**config.mk**
```make
export PLATFORM = ihp-sg13g2
export DESIGN_NAME = filter_settle_monitor
export DESIGN_NICKNAME = d
export VERILOG_FILES = /design/src/rtl/filter_mon_pkg.sv /design/src/rtl/filter_settle_monitor_band_cmp.sv /design/src/rtl/filter_settle_monitor.sv
export SDC_FILE = /design/constraint.sdc
export NUM_CORES = 1
export LEC_CHECK = 0
export BUFFER_PORTS_ARGS = -buffer_cell sg13g2_buf_2
export CORE_UTILIZATION = 57
export DETAILED_ROUTE_END_ITERATION = 12
export PLACE_DENSITY = 0.86
export SLEW_MARGIN = 10
export SYNTH_ARGS = -nofsm -noshare
export SYNTH_HDL_FRONTEND = slang
export SYNTH_SLANG_ARGS = --single-unit
```
**constraint.sdc**
```tcl
create_clock -name clk -period 6.04 [get_ports clk]
set_input_delay 1.51 -clock clk [delete_from_list [all_inputs] [get_ports clk]]
set_output_delay 1.51 -clock clk [all_outputs]
set_load 0.02 [all_outputs]
```
**src/rtl/filter_mon_pkg.sv**
```systemverilog
// Shared types and helpers for the filter settle monitor.
package filter_mon_pkg;

   typedef enum logic [1:0] {
      IDLE  = 2'd0,
      TRACK = 2'd1,
      DONE  = 2'd2
   } state_t;

   // Fill bit replicated across settle_cycles to flag a timeout.
   localparam logic CNT_ALL_ONES = 1'b1;

   // Width of a run-length counter that must reach 'hold'.
   function automatic int unsigned run_w(input int unsigned hold);
      return $clog2(hold + 1);
   endfunction

endpackage

```
**src/rtl/filter_settle_monitor_band_cmp.sv**
```systemverilog
// Signed band comparator: |v_mon - target| <= tol, and v_mon above target + tol.
module band_cmp #(
   parameter int unsigned WIDTH = 25
) (
   input  logic [WIDTH-1:0] v_mon,
   input  logic [WIDTH-1:0] target,
   input  logic [WIDTH-1:0] tol,
   output logic             in_band,
   output logic             above_band
);

   localparam int unsigned EW = WIDTH + 1;

   logic [EW-1:0]          err;
   logic [EW-1:0]          err_abs;
   logic signed [WIDTH+1:0] v_ext;
   logic signed [WIDTH+1:0] upper;

   // One extra bit keeps the difference exact; two extra bits keep target + tol exact.
   always_comb begin
      err        = {v_mon[WIDTH-1], v_mon} - {target[WIDTH-1], target};
      err_abs    = err[EW-1] ? EW'(~err + EW'(1)) : err;
      in_band    = (err_abs <= {1'b0, tol});
      v_ext      = {{2{v_mon[WIDTH-1]}}, v_mon};
      upper      = {{2{target[WIDTH-1]}}, target} + {2'b00, tol};
      above_band = (v_ext > upper);
   end

endmodule

```
**src/rtl/filter_settle_monitor.sv**
```systemverilog
// Step-response monitor: settle time, signed peak and overshoot of the filter output.
module filter_settle_monitor
   import filter_mon_pkg::*;
#(
   parameter int unsigned WIDTH       = 25,
   parameter int unsigned CNT_W       = 32,
   parameter int unsigned HOLD_CYCLES = 16,
   parameter int unsigned TIMEOUT     = 1_000_000
) (
   input  logic             clk,
   input  logic             rst,
   input  logic             start,
   input  logic [WIDTH-1:0] v_mon,
   input  logic [WIDTH-1:0] target,
   input  logic [WIDTH-1:0] tol,
   output logic             busy,
   output logic             done,
   output logic             settled_ok,
   output logic             timed_out,
   output logic [CNT_W-1:0] settle_cycles,
   output logic [WIDTH-1:0] peak,
   output logic             overshoot
);

   localparam int unsigned      RUN_W     = run_w(HOLD_CYCLES);
   localparam logic [CNT_W-1:0] LAST_IDX  = CNT_W'(TIMEOUT - 1);
   localparam logic [RUN_W-1:0] HOLD_LAST = RUN_W'(HOLD_CYCLES - 1);
   localparam logic [RUN_W-1:0] HOLD_MAX  = RUN_W'(HOLD_CYCLES);
   localparam logic [WIDTH-1:0] MOST_NEG  = {1'b1, {(WIDTH-1){1'b0}}};

   state_t             state_q, state_d;
   logic [WIDTH-1:0]   target_q, target_d;
   logic [WIDTH-1:0]   tol_q, tol_d;
   logic [CNT_W-1:0]   cnt_q, cnt_d;
   logic [RUN_W-1:0]   run_q, run_d;
   logic [CNT_W-1:0]   sidx_q, sidx_d;
   logic               above_q, above_d;
   logic               busy_d, done_d, ok_d, to_d, ov_d;
   logic [CNT_W-1:0]   sc_d;
   logic [WIDTH-1:0]   peak_d;
   logic               in_band_c, above_c, settle_c;
   logic [CNT_W-1:0]   idx_c;

   // Band test of the live sample against the captured target/tol.
   band_cmp #(.WIDTH(WIDTH)) u_band (
      .v_mon      (v_mon),
      .target     (target_q),
      .tol        (tol_q),
      .in_band    (in_band_c),
      .above_band (above_c)
   );

   // Next-state and next-output logic; a sample above the band anywhere means peak exceeded it.
   always_comb begin
      state_d  = state_q;
      target_d = target_q;
      tol_d    = tol_q;
      cnt_d    = cnt_q;
      run_d    = run_q;
      sidx_d   = sidx_q;
      above_d  = above_q;
      busy_d   = busy;
      done_d   = 1'b0;
      ok_d     = settled_ok;
      to_d     = timed_out;
      sc_d     = settle_cycles;
      peak_d   = peak;
      ov_d     = overshoot;
      settle_c = in_band_c && (run_q == HOLD_LAST);
      idx_c    = (run_q == '0) ? cnt_q : sidx_q;
      case (state_q)
         IDLE, DONE: begin
            if (start) begin
               state_d  = TRACK;
               target_d = target;
               tol_d    = tol;
               cnt_d    = '0;
               run_d    = '0;
               sidx_d   = '0;
               above_d  = 1'b0;
               busy_d   = 1'b1;
               ok_d     = 1'b0;
               to_d     = 1'b0;
               sc_d     = '0;
               peak_d   = MOST_NEG;
               ov_d     = 1'b0;
            end
         end
         TRACK: begin
            peak_d  = ($signed(v_mon) > $signed(peak)) ? v_mon : peak;
            above_d = above_q | above_c;
            if (in_band_c) begin
               run_d  = (run_q == HOLD_MAX) ? run_q : run_q + RUN_W'(1);
               sidx_d = idx_c;
            end else begin
               run_d = '0;
            end
            if (settle_c) begin
               state_d = DONE;
               busy_d  = 1'b0;
               done_d  = 1'b1;
               ok_d    = 1'b1;
               sc_d    = idx_c;
               ov_d    = above_q | above_c;
            end else if (cnt_q == LAST_IDX) begin
               state_d = DONE;
               busy_d  = 1'b0;
               done_d  = 1'b1;
               to_d    = 1'b1;
               sc_d    = {CNT_W{CNT_ALL_ONES}};
               ov_d    = above_q | above_c;
            end else begin
               cnt_d = cnt_q + CNT_W'(1);
            end
         end
         default: state_d = IDLE;
      endcase
   end

   // State, working and result registers.
   always_ff @(posedge clk or negedge rst) begin
      if (!rst) begin
         state_q       <= IDLE;
         target_q      <= '0;
         tol_q         <= '0;
         cnt_q         <= '0;
         run_q         <= '0;
         sidx_q        <= '0;
         above_q       <= 1'b0;
         busy          <= 1'b0;
         done          <= 1'b0;
         settled_ok    <= 1'b0;
         timed_out     <= 1'b0;
         settle_cycles <= '0;
         peak          <= '0;
         overshoot     <= 1'b0;
      end else begin
         state_q       <= state_d;
         target_q      <= target_d;
         tol_q         <= tol_d;
         cnt_q         <= cnt_d;
         run_q         <= run_d;
         sidx_q        <= sidx_d;
         above_q       <= above_d;
         busy          <= busy_d;
         done          <= done_d;
         settled_ok    <= ok_d;
         timed_out     <= to_d;
         settle_cycles <= sc_d;
         peak          <= peak_d;
         overshoot     <= ov_d;
      end
   end

endmodule

```
==> summary.txt, run 1 <==
Synth
  • Synth Register Bits: 184
  • Simple-gate share of the synthesized area: 0.250
  • Avg Inst Size Synth: 13.5 um^2
  • Register area share after synthesis: 0.316
  • Yosys top cell area share: 0.316
  • Compound-Gate Fraction of Synth Area: 0.173
  • Largest family of logic cells by synthesized area: simple AND/OR/NAND/NOR gates
  • Synth unique cells: 38
  • Mapped cell area: 0.0285 mm^2
  • Proportion of synthesized area in mux cells: 0.0802
  • Mapped Cells: 2,109
  • Synth Flop Type: dfrbpq_1
  • Top post-synthesis cells by area: dfrbpq_1 (32%), mux2_1 (8.0%), o21ai_1 (7.8%)
  • Post-synthesis net count: between 2k and 2.5k
  • Post-synthesis xor/xnor area fraction: 0.0652
  • Yosys warns: 1
  • Dominant cell type by area after synthesis: dfrbpq_1

Routing
  • Via count: between 15k and 20k
  • Total wire length: about 63,000 um
  • Detail Route Antenna Nets: 0
  • DRC: 0
  • Vias per cell: between 7 and 8
  • DR WL/cell: roughly 29 um
  • Number of DRC markers in iteration 0: 1,377
  • Drt first pass iters: 5

Pwr
  • Cell Int Power: between 5 and 6 mW
  • Clk network pwr share: 0.146
  • Seq pwr share: 0.308
  • PwrDens: about 280 mW/mm^2
  • Max VDD drop: ~5700 uV
  • Logic pwr share: 0.546
  • Net Sw Power: 3.30 mW
  • Leakage Power: 1370 nW
  • Net Sw Frac: 0.397

STA
  • Slew Limit Fails: 0
  • Layout Skew: between 0.015 and 0.02 ns
  • Period utilization: 0.899
  • RSZ-0062 raised after global routing: no
  • Setup TNS: 0 ns
  • Worst slew pin tran: 0.738 ns
  • Fin crit period: around 5.4 ns
  • Max transition margin: 0.705
  • Final setup viols: 0
  • Max Freq: about 0.18 GHz
  • Max-fanout violation count: 1
  • Final Hold Viols: 0

Floorplanning
  • I/O pin cnt: 140
  • Die width: between 200 and 300 um
  • Total die area: 0.0669 mm^2
  • Rows: a little under 60
  • N_taps: 0
  • Die height: 259 um
  • Initial Util: 0.582
  • Core box area: just under 0.05 mm^2

Clock network
  • CTS hold repair buffers: 0
  • Clock transition at path regs: 0.03 ns
  • Num CTS Buffers: 49
  • Clk Latency, worst-skew pair: about 0.38 ns
  • CTS tree: done
  • Post-CTS Setup Inserts: 0
  • Root Buffer: buf_8
  • Cts repair resizes: 0
  • Clk buf depth: 3
  • H-tree levels: 5
  • TritonCTS Sinks: approximately 180

Layout
  • ANT cells: 0
  • Cell area after layout: approximately 0.030 mm^2
  • Multi-input logic area: ~0.016 mm^2
  • Final #Nets: between 2k and 2.5k
  • Register area: between 0.009 and 0.01 mm^2
  • FILL cells: 2,547
  • Area Overhead vs Synth: 4.76%
  • Fraction of layout cells with a size suffix above 1: 0.0966

Flow run
  • Max Cap Viol: 0

Worst setup path
  • CP max stage cell: o21ai_1
  • Critical path class: in2reg
  • CP Capture Type: flop
  • Worst R2R Path Depth: 27
  • Crit-path max FO: 8
  • WP data required: roughly 6.3 ns
  • Arrival time of the worst setup path: between 5 and 6 ns
  • Crit start category: primary input
  • CP most frequent cell: buf_1
  • CP max stage delay: roughly 0.27 ns

Place
  • DP HPWL: between 40,000 and 50,000 um
  • Placed Instance Area: about 0.028 mm^2
  • RePlAce Congestion: 0.522
  • Port bufs: approximately 140

GRT
  • Largest net degree at the start of global routing: 17
  • Initial antenna violation count: 0
  • Vias in the first global route: approximately 15k
  • Total track usage: 0.122
  • First-pass GRT wire length: 97,600 um
  • Total gr overflow: 0

Hold path
  • Hold Crit Class: reg2reg
  • Number of cells on the worst hold path: 2

Outcome
  • Outcome: finished, violations left
  • Failing checks: fanout limit
[path summary, 6_finish.rpt]
kind                                    endpoint  slack, ns             start
worst max-delay path                   cnt_q[19]       0.61          v_mon[6]
worst min-delay path            settle_cycles[2]       0.29  settle_cycles[2]
worst max register to register         cnt_q[19]       1.50       target_q[6]
worst min register to register  settle_cycles[2]       0.29  settle_cycles[2]
max in group asynchronous           target_q[23]       3.44               rst
min in group asynchronous             sidx_q[30]       1.53               rst
[registers in the layout, indices dropped and copies added (netlist names)]
signal         cells
above_q            1
busy               1
cnt_q             32
done               1
overshoot          1
peak              25
run_q              5
settle_cycles     32
settled_ok         1
sidx_q            32
state_q            2
target_q          25
timed_out          1
tol_q             25
[synth_stat cells (13+ instances only)]
master    instances
buf_2            44
a22oi_1          65
a21oi_1          87
xor2_1           40
nand2_1         188
nor2_1          147
or2_1            32
and3_1           15
nor2b_1          32
a21o_1           39
nand2b_1         54
dfrbpq_1        184
xnor2_1          88
o21ai_1         246
buf_1           160
and2_1           88
nor3_1           54
buf_8            13
nand3_1          57
inv_1           137
nand4_1          34
a221oi_1         43
nor4_1           43
buf_4            25
mux2_1          126
[power by group through the flow]
| stage | Combinational, mW | Clock, mW | Sequential (mW) |
|---|---|---|---|
| 2_1_floorplan | 3.81 | 0 | 2.47 |
| 5_1_grt | 4.92 | 1.27 | 2.61 |
| 3_5_place_dp | 4.41 | 0 | 2.57 |
| 6_report | 4.54 | 1.21 | 2.56 |
| 3_3_place_gp | 4.26 | 0 | 2.55 |
| 4_1_cts | 4.46 | 1.22 | 2.56 |
[worst max-delay path: cells and delay by family]
family                 cells  cell delay, ns
multiplexers               1            0.13
AND/OR/NAND/NOR            4            0.64
buffers and inverters     10            1.74
AO/OA/AOI/OAI             12            1.67
[logic make-up (layout without fill, tap and decap cells)]
group	Yosys count	after routing
mux	126	126
xor+xnor	128	128
compound gates	485	485
flops	184	184
buf+inv	386	483
simple gates	800	800
[layer usage]
| metal | routed length (um) | global-route usage | vias to the layer above | part of all wire |
|---|---|---|---|---|
| Metal4 | 4820 | 0.00847 | 9 | 0.076 |
| Metal5 | 147 | 0.000940 | - | 0.0023 |
| Metal3 | 26900 | 0.183 | 846 | 0.43 |
| Metal2 | 31200 | 0.308 | 7261 | 0.49 |
| Metal1 | - | - | 7494 | - |
[placed cells by master (no fill, tap or decap), types with 4 or more instances in the layout]
| cell | n |
|---|---|
| nand2b_1 | 54 |
| o21ai_1 | 246 |
| mux2_1 | 126 |
| xor2_1 | 40 |
| a21oi_1 | 87 |
| nand3_1 | 57 |
| buf_16 | 16 |
| and2_1 | 88 |
| nor2_1 | 147 |
| a221oi_1 | 43 |
| inv_1 | 145 |
| nand3b_1 | 11 |
| and4_1 | 8 |
| and3_1 | 15 |
| nor3_1 | 54 |
| dfrbpq_1 | 184 |
| or3_1 | 10 |
| nor2b_1 | 32 |
| buf_1 | 147 |
| buf_2 | 142 |
| nor4_2 | 5 |
| or2_1 | 32 |
| a22oi_1 | 65 |
| or4_1 | 10 |
| buf_8 | 33 |
| a21o_1 | 39 |
| nor4_1 | 43 |
| a21oi_2 | 5 |
| nor3_2 | 4 |
| nand4_1 | 34 |
| nand2_1 | 188 |
| xnor2_1 | 88 |
[cell type report]
class                      instances  area share
inverter                         137      0.0250
clock buffer                      49      0.0504
clock inverter                     8     0.00146
multi-input combinational       1539       0.542
timing repair buffer             289      0.0789
sequential                       184       0.302
[stage by stage]
stage | util | std cells | setup slack [ns] | power (mW) | hold slack (ns)
2_1_floorplan | - | 2109 | 1.39 | 6.28 | 0.291
3_3_place_gp | 0.579 | 2149 | 0.604 | 6.82 | 0.287
3_5_place_dp | 0.579 | 2149 | 0.425 | 6.98 | 0.288
4_1_cts | 0.610 | 2206 | 0.764 | 8.23 | 0.297
5_1_grt | 0.610 | 2206 | 0.348 | 8.79 | 0.311
6_report | 0.610 | 2206 | 0.609 | 8.31 | 0.294
(Power assumes the default switching activity.)
==> run 2: changes to the inputs <==
--- a/config.mk
+++ b/config.mk
@@ -6,6 +6,7 @@
 export NUM_CORES = 1
 export LEC_CHECK = 0
 export BUFFER_PORTS_ARGS = -buffer_cell sg13g2_buf_2
+export CORE_MARGIN = 22
 export CORE_UTILIZATION = 57
 export DETAILED_ROUTE_END_ITERATION = 12
 export PLACE_DENSITY = 0.86
==> summary.txt, run 2 (synthesized netlist as in run 1, its figures left out) <==
Routing
  • Drt first pass iters: 5
  • Vias per cell: between 7 and 8
  • Via count: 15.5k
  • Detail Route Antenna Nets: 0
  • Total wire length: 64,000 um
  • Number of DRC markers in iteration 0: 1,326
  • DRC: 0
  • DR WL/cell: about 29 um

Worst setup path
  • Arrival time of the worst setup path: 5.65 ns
  • WP data required: between 6 and 7 ns
  • Delay-heaviest family, CP: simple AND/OR/NAND/NOR gates
  • Crit-path max FO: 8
  • CP Capture Type: flop
  • CP max stage cell: nor3_1
  • Crit start category: primary input
  • Critical path class: in2reg
  • CP max stage delay: ~0.44 ns
  • Cell Chain, Critical Path: buf_2 -> inv_1 -> a221oi_1 -> or4_1 -> a21o_1 -> buf_1 -> a22oi_1 -> a221oi_1 -> nor3_1 -> buf_1 -> buf_1 -> buf_1 -> nand3_1 -> a221oi_1 -> nor3_1 -> nor4_2 -> nand4_1 -> nor3_1 -> or3_2 -> o21ai_1 -> nand2b_2 -> buf_1 -> buf_1 -> a22oi_1
  • CP most frequent cell: buf_1
  • WP buf/inv: 8

Pwr
  • Max VDD drop: between 5000 and 6000 uV
  • Leakage Power: roughly 1400 nW
  • Seq pwr share: 0.306
  • Net Sw Power: approximately 3.3 mW
  • Logic pwr share: 0.548
  • Net Sw Frac: 0.398
  • Cell Int Power: 5.01 mW
  • Clk network pwr share: 0.145
  • PwrDens: 279 mW/mm^2

Layout
  • ANT cells: 0
  • Commonest cells after routing, fill and taps aside: o21ai_1 (246), nand2_1 (188), dfrbpq_1 (184)
  • Core Util, Final: 0.610
  • Fraction of layout cells with a size suffix above 1: 0.0956
  • Final Instance Count excl. Fillers: 2,206
  • Commonest non-fill, non-tap cell in the layout: o21ai_1
  • Area Overhead vs Synth: 4.74%
  • Largest regs: cnt_q: 32 flops, settle_cycles: 32 flops, sidx_q: 32 flops
  • Final #Nets: 2,278

Outcome
  • Outcome: finished, violations left
  • Failing checks: fanout limit

STA
  • Period utilization: 0.895
  • Min Hold Slack: between 0.2 and 0.3 ns
  • RSZ-0062 raised after global routing: no
  • Max Freq: about 0.18 GHz
  • Layout Skew: ~0.022 ns
  • Max-fanout violation count: 1
  • Slew Limit Fails: 0
  • Max transition margin: 0.765
  • Fin crit period: approximately 5.4 ns
  • Setup TNS: 0 ns
  • Final Hold Viols: 0
  • Worst slew pin tran: slightly below 0.6 ns
  • Final setup viols: 0

Clock network
  • Clk Latency, worst-skew pair: about 0.4 ns
  • Root Buffer: buf_8
  • Cts repair resizes: 0
  • Clk buf depth: 3
  • Post-CTS Setup Inserts: 0
  • CTS tree: done
  • Num CTS Buffers: 49
  • TritonCTS Sinks: between 150 and 200
  • Clock transition at path regs: around 0.030 ns
  • H-tree levels: 5
  • CTS hold repair buffers: 0

Place
  • DP HPWL: slightly above 50,000 um
  • DP Cell Count: about 2.1k
  • Port bufs: 139
  • RePlAce Congestion: approximately 0.54

GRT
  • Total gr overflow: 0
  • First-pass GRT wire length: approximately 100,000 um
  • Vias in the first global route: approximately 15k
  • Initial antenna violation count: 0
  • Largest net degree at the start of global routing: 17
  • Total track usage: 0.115

Floorplanning
  • I/O pin cnt: 140
  • Die height: approximately 270 um
  • Rows: just under 60
  • Initial Util: 0.582
  • Core box area: between 0.04 and 0.05 mm^2
  • N_taps: 0
  • Total die area: roughly 0.07 mm^2
  • Die width: around 270 um

Flow run
  • Max Cap Viol: 0

Hold path
  • Hold Crit Class: reg2reg
run 2: cell count changes in the layout (fill, tap and decap cells not counted):
| cell | change |
|---|---|
| buf_1 | +2 |
| buf_2 | -2 |
run 2: worst paths after layout:
path	startpoint	endpoint	slack, ns	cells past startpoint
max reg2reg	target_q[6]	settle_cycles[12]	1.51	24
min in group asynchronous	rst	cnt_q[18]	1.39	1
min	settle_cycles[7]	settle_cycles[7]	0.30	2
max	v_mon[6]	settle_cycles[12]	0.63	24
min reg2reg	settle_cycles[7]	settle_cycles[7]	0.30	2
max in group asynchronous	rst	tol_q[11]	3.40	6
run 2: area by class of cell:
class	instances	area [um^2]
clock inverters	8	43.5
inverters	137	746
multi-input cells	1539	16200
flip-flops and latches	184	9010
repair buffers	289	2350
fillers	2571	19100
clock buffers	49	1500
run 2: routing by layer:
metal / wire length [um] / global-route usage
Metal2: 31700 / 0.297
Metal3: 26600 / 0.168
Metal4: 5350 / 0.00703
Metal5: 343 / 0.00148
run 2: power groups by stage:
stage	combinational (mW)	clock, mW	sequential (mW)
floorplan	3.81	0	2.47
global placement	4.29	0	2.54
detailed placement	4.44	0	2.56
CTS	4.48	1.22	2.55
global route	4.93	1.27	2.60
finish	4.57	1.21	2.55
run 2: through the flow:
step / area [um^2] / setup slack [ns] / power [mW]
5_1_grt: 29900 / 0.387 / 8.80
6_report: 29900 / 0.632 / 8.33
4_1_cts: 29900 / 0.760 / 8.25
3_3_place_gp: 28300 / 0.609 / 6.84
2_1_floorplan: 28500 / 1.39 / 6.28
3_5_place_dp: 28300 / 0.373 / 7.00
run 2: worst register-to-register path, delay by kind of cell (launching register included):
| kind | cells | stage delay [ns] |
|---|---|---|
| buffers and inverters | 7 | 1.36 |
| AND/OR/NAND/NOR | 11 | 1.90 |
| flip-flops | 1 | 0.21 |
| AO/OA/AOI/OAI | 6 | 0.94 |
==> run 3: changes to the inputs <==
--- a/config.mk
+++ b/config.mk
@@ -7,10 +7,11 @@
 export LEC_CHECK = 0
 export BUFFER_PORTS_ARGS = -buffer_cell sg13g2_buf_2
 export CORE_MARGIN = 22
-export CORE_UTILIZATION = 57
+export CORE_UTILIZATION = 50
 export DETAILED_ROUTE_END_ITERATION = 12
-export PLACE_DENSITY = 0.86
+export PLACE_DENSITY = 0.78
 export SLEW_MARGIN = 10
 export SYNTH_ARGS = -nofsm -noshare
 export SYNTH_HDL_FRONTEND = slang
+export SYNTH_HIERARCHICAL = 1
 export SYNTH_SLANG_ARGS = --single-unit
==> summary.txt, run 3 <==
Clock network
  • Clock transition at path regs: around 0.030 ns
  • Clk buf depth: 3
  • Clk Latency, worst-skew pair: between 0.3 and 0.4 ns
  • Root Buffer: buf_8
  • Num CTS Buffers: just under 50
  • CTS tree: done
  • H-tree levels: 5
  • TritonCTS Sinks: around 180

Worst setup path
  • Worst reg2reg startpoint: target_q[1]
  • Critical path class: in2reg
  • CP Capture Type: flop
  • CP max stage delay: approximately 0.33 ns
  • Crit-path max FO: 8
  • Reg2Reg Setup Slack: around 1.4 ns
  • WP data required: 6.29 ns
  • CP most frequent cell: o21ai_1
  • CP max stage cell: or4_1
  • Crit start category: primary input
  • CP Launch Point: v_mon[0]
  • Arrival time of the worst setup path: 5.92 ns
  • Worst R2R Path Depth: 29

Place
  • RePlAce Congestion: roughly 0.52
  • Port bufs: around 140
  • DP HPWL: roughly 47,000 um

Routing
  • Drt first pass iters: 5
  • Total wire length: between 50,000 and 60,000 um
  • Via count: roughly 14k
  • DRC: 0
  • Max layer used: Metal5
  • Metal4 Wirelength: between 3000 and 4000 um
  • Metal3 WL: 24,700 um
  • DRT Metal2 WL: 30,400 um
  • DR WL/cell: 28.8 um
  • Number of DRC markers in iteration 0: 957
  • Vias per cell: 6.96
  • Detail Route Antenna Nets: 0

Hold path
  • Hold Startpoint: sidx_q[29]
  • Number of cells on the worst hold path: 2
  • Hold Crit Class: reg2reg

STA
  • Max transition margin: 0.777
  • Layout Skew: slightly above 0.02 ns
  • Min Hold Slack: roughly 0.28 ns
  • Fin crit period: approximately 5.7 ns
  • Slew Limit Fails: 0
  • Period utilization: 0.939
  • Final Hold Viols: 0
  • Max Freq: ~0.18 GHz
  • Setup TNS: 0 ns
  • Final setup viols: 0
  • Worst slew pin tran: between 0.5 and 0.6 ns
  • RSZ-0062 raised after global routing: no
  • Max-fanout violation count: 1

GRT
  • Initial antenna violation count: 0
  • Largest net degree at the start of global routing: 17
  • Total track usage: 0.100
  • First-pass GRT wire length: 91,200 um
  • Total gr overflow: 0
  • Vias in the first global route: 13.6k

Layout
  • Register area: about 0.009 mm^2
  • ANT cells: 0
  • Fraction of layout cells with a size suffix above 1: 0.111
  • Commonest cells after routing, fill and taps aside: nand2_1 (202), dfrbpq_1 (184), mux2_1 (154), o21ai_1 (154), buf_1 (151)
  • Multi-input logic area: about 0.015 mm^2
  • Final #Nets: 2,118
  • Area Overhead vs Synth: 9.62%
  • Commonest non-fill, non-tap cell in the layout: nand2_1
  • Core Util, Final: 0.556
  • Largest regs: cnt_q: 32 flops, settle_cycles: 32 flops, sidx_q: 32 flops
  • FILL cells: 2,850

Synth
  • Yosys warns: 4
  • Top post-synthesis cells by count: nand2_1 (202), dfrbpq_1 (184), mux2_1 (154), o21ai_1 (154), nor2_1 (144)
  • Synth unique cells: 39
  • Synth Flop Type: dfrbpq_1
  • Mapped cell area: around 0.026 mm^2
  • Top post-synthesis cells by area: dfrbpq_1 (34%), mux2_1 (11%), nand2_1 (5.6%)
  • Avg Inst Size Synth: 14.3 um^2
  • Most frequent cell after synthesis: nand2_1
  • Dominant cell type by area after synthesis: dfrbpq_1
  • Register area share after synthesis: 0.341
  • Post-synthesis net count: roughly 1.9k
  • Synth Register Bits: ~180
  • Yosys top cell area share: 0.341
  • Mapped Cells: ~1.8k

Pwr
  • Max VDD drop: between 8000 and 9000 uV
  • PwrDens: 262 mW/mm^2
  • Leakage Power: around 1600 nW

Floorplanning
  • Die height: roughly 270 um
  • Die width: 274 um
  • Core box area: between 0.05 and 0.06 mm^2
  • N_taps: 0
  • Total die area: approximately 0.075 mm^2
  • Rows: 60
  • Initial Util: 0.507
  • I/O pin cnt: 140

Flow run
  • Max Cap Viol: 0

Outcome
  • Outcome: finished, violations left
  • Failing checks: fanout limit
[run 3: cell types whose count changed in the layout (fill, tap and decap cells not counted), sizes merged, moves of 14 or more]
cell   delta
a22oi    -28
and2     -36
buf      +17
inv      -58
mux2     +29
nand2    +14
nor4     -18
o21ai    -92
[run 3: path summary, 6_finish.rpt]
kind	endpoint
max	cnt_q[27]
min	sidx_q[29]
max reg2reg	cnt_q[27]
min reg2reg	sidx_q[29]
max in group asynchronous	target_q[9]
min in group asynchronous	settle_cycles[16]
[run 3: routing by layer]
layer   vias to the layer above  GRT usage
Metal4                        8    0.00456
Metal1                     6928          -
Metal5                        -          0
Metal3                      664      0.150
Metal2                     6637      0.258
[run 3: area by class of cell]
| type | count | area share |
|---|---|---|
| multi-input combinational | 1420 | 0.531 |
| clock inverter | 8 | 0.00150 |
| clock buffer | 49 | 0.0520 |
| sequential | 184 | 0.311 |
| inverter | 79 | 0.0149 |
| timing repair buffer | 306 | 0.0895 |
[run 3: per-stage QoR]
stage / worst slack [ns] / instances / total power, mW / cell area [um^2]
2_1_floorplan: 0.532 / 1849 / 5.38 / 26400
3_3_place_gp: 0.135 / 1974 / 6.15 / 27300
3_5_place_dp: -0.0290 / 1974 / 6.26 / 27300
4_1_cts: 0.341 / 2031 / 7.49 / 28800
5_1_grt: 0.0230 / 2046 / 8.05 / 28900
6_report: 0.367 / 2046 / 7.58 / 28900
[run 3: where the power goes]
group          internal [mW]  total [mW]  switching (mW)
clock network          0.791        1.19           0.402
registers               2.14        2.42           0.274
logic                   1.69        3.97            2.28
[run 3: timing repair]
action	4_1_cts	5_1_grt
resized for setup	0	1
setup buffers	0	15
endpoints found under the setup margin	0	40
hold buffers	0	0
[run 3: worst max-delay path: cells and delay by family]
kind | cells | cell delay [ns]
compound gates | 11 | 1.53
xor+xnor | 1 | 0.12
buf+inv | 5 | 0.61
mux | 1 | 0.16
simple gates | 12 | 1.99
[run 3: logic make-up after synthesis]
kind of cell,after synthesis,share of synthesized area
simple gates,767,0.259
buf+inv,245,0.0768
flops,184,0.341
mux,155,0.107
compound gates,375,0.148
xor+xnor,123,0.0676
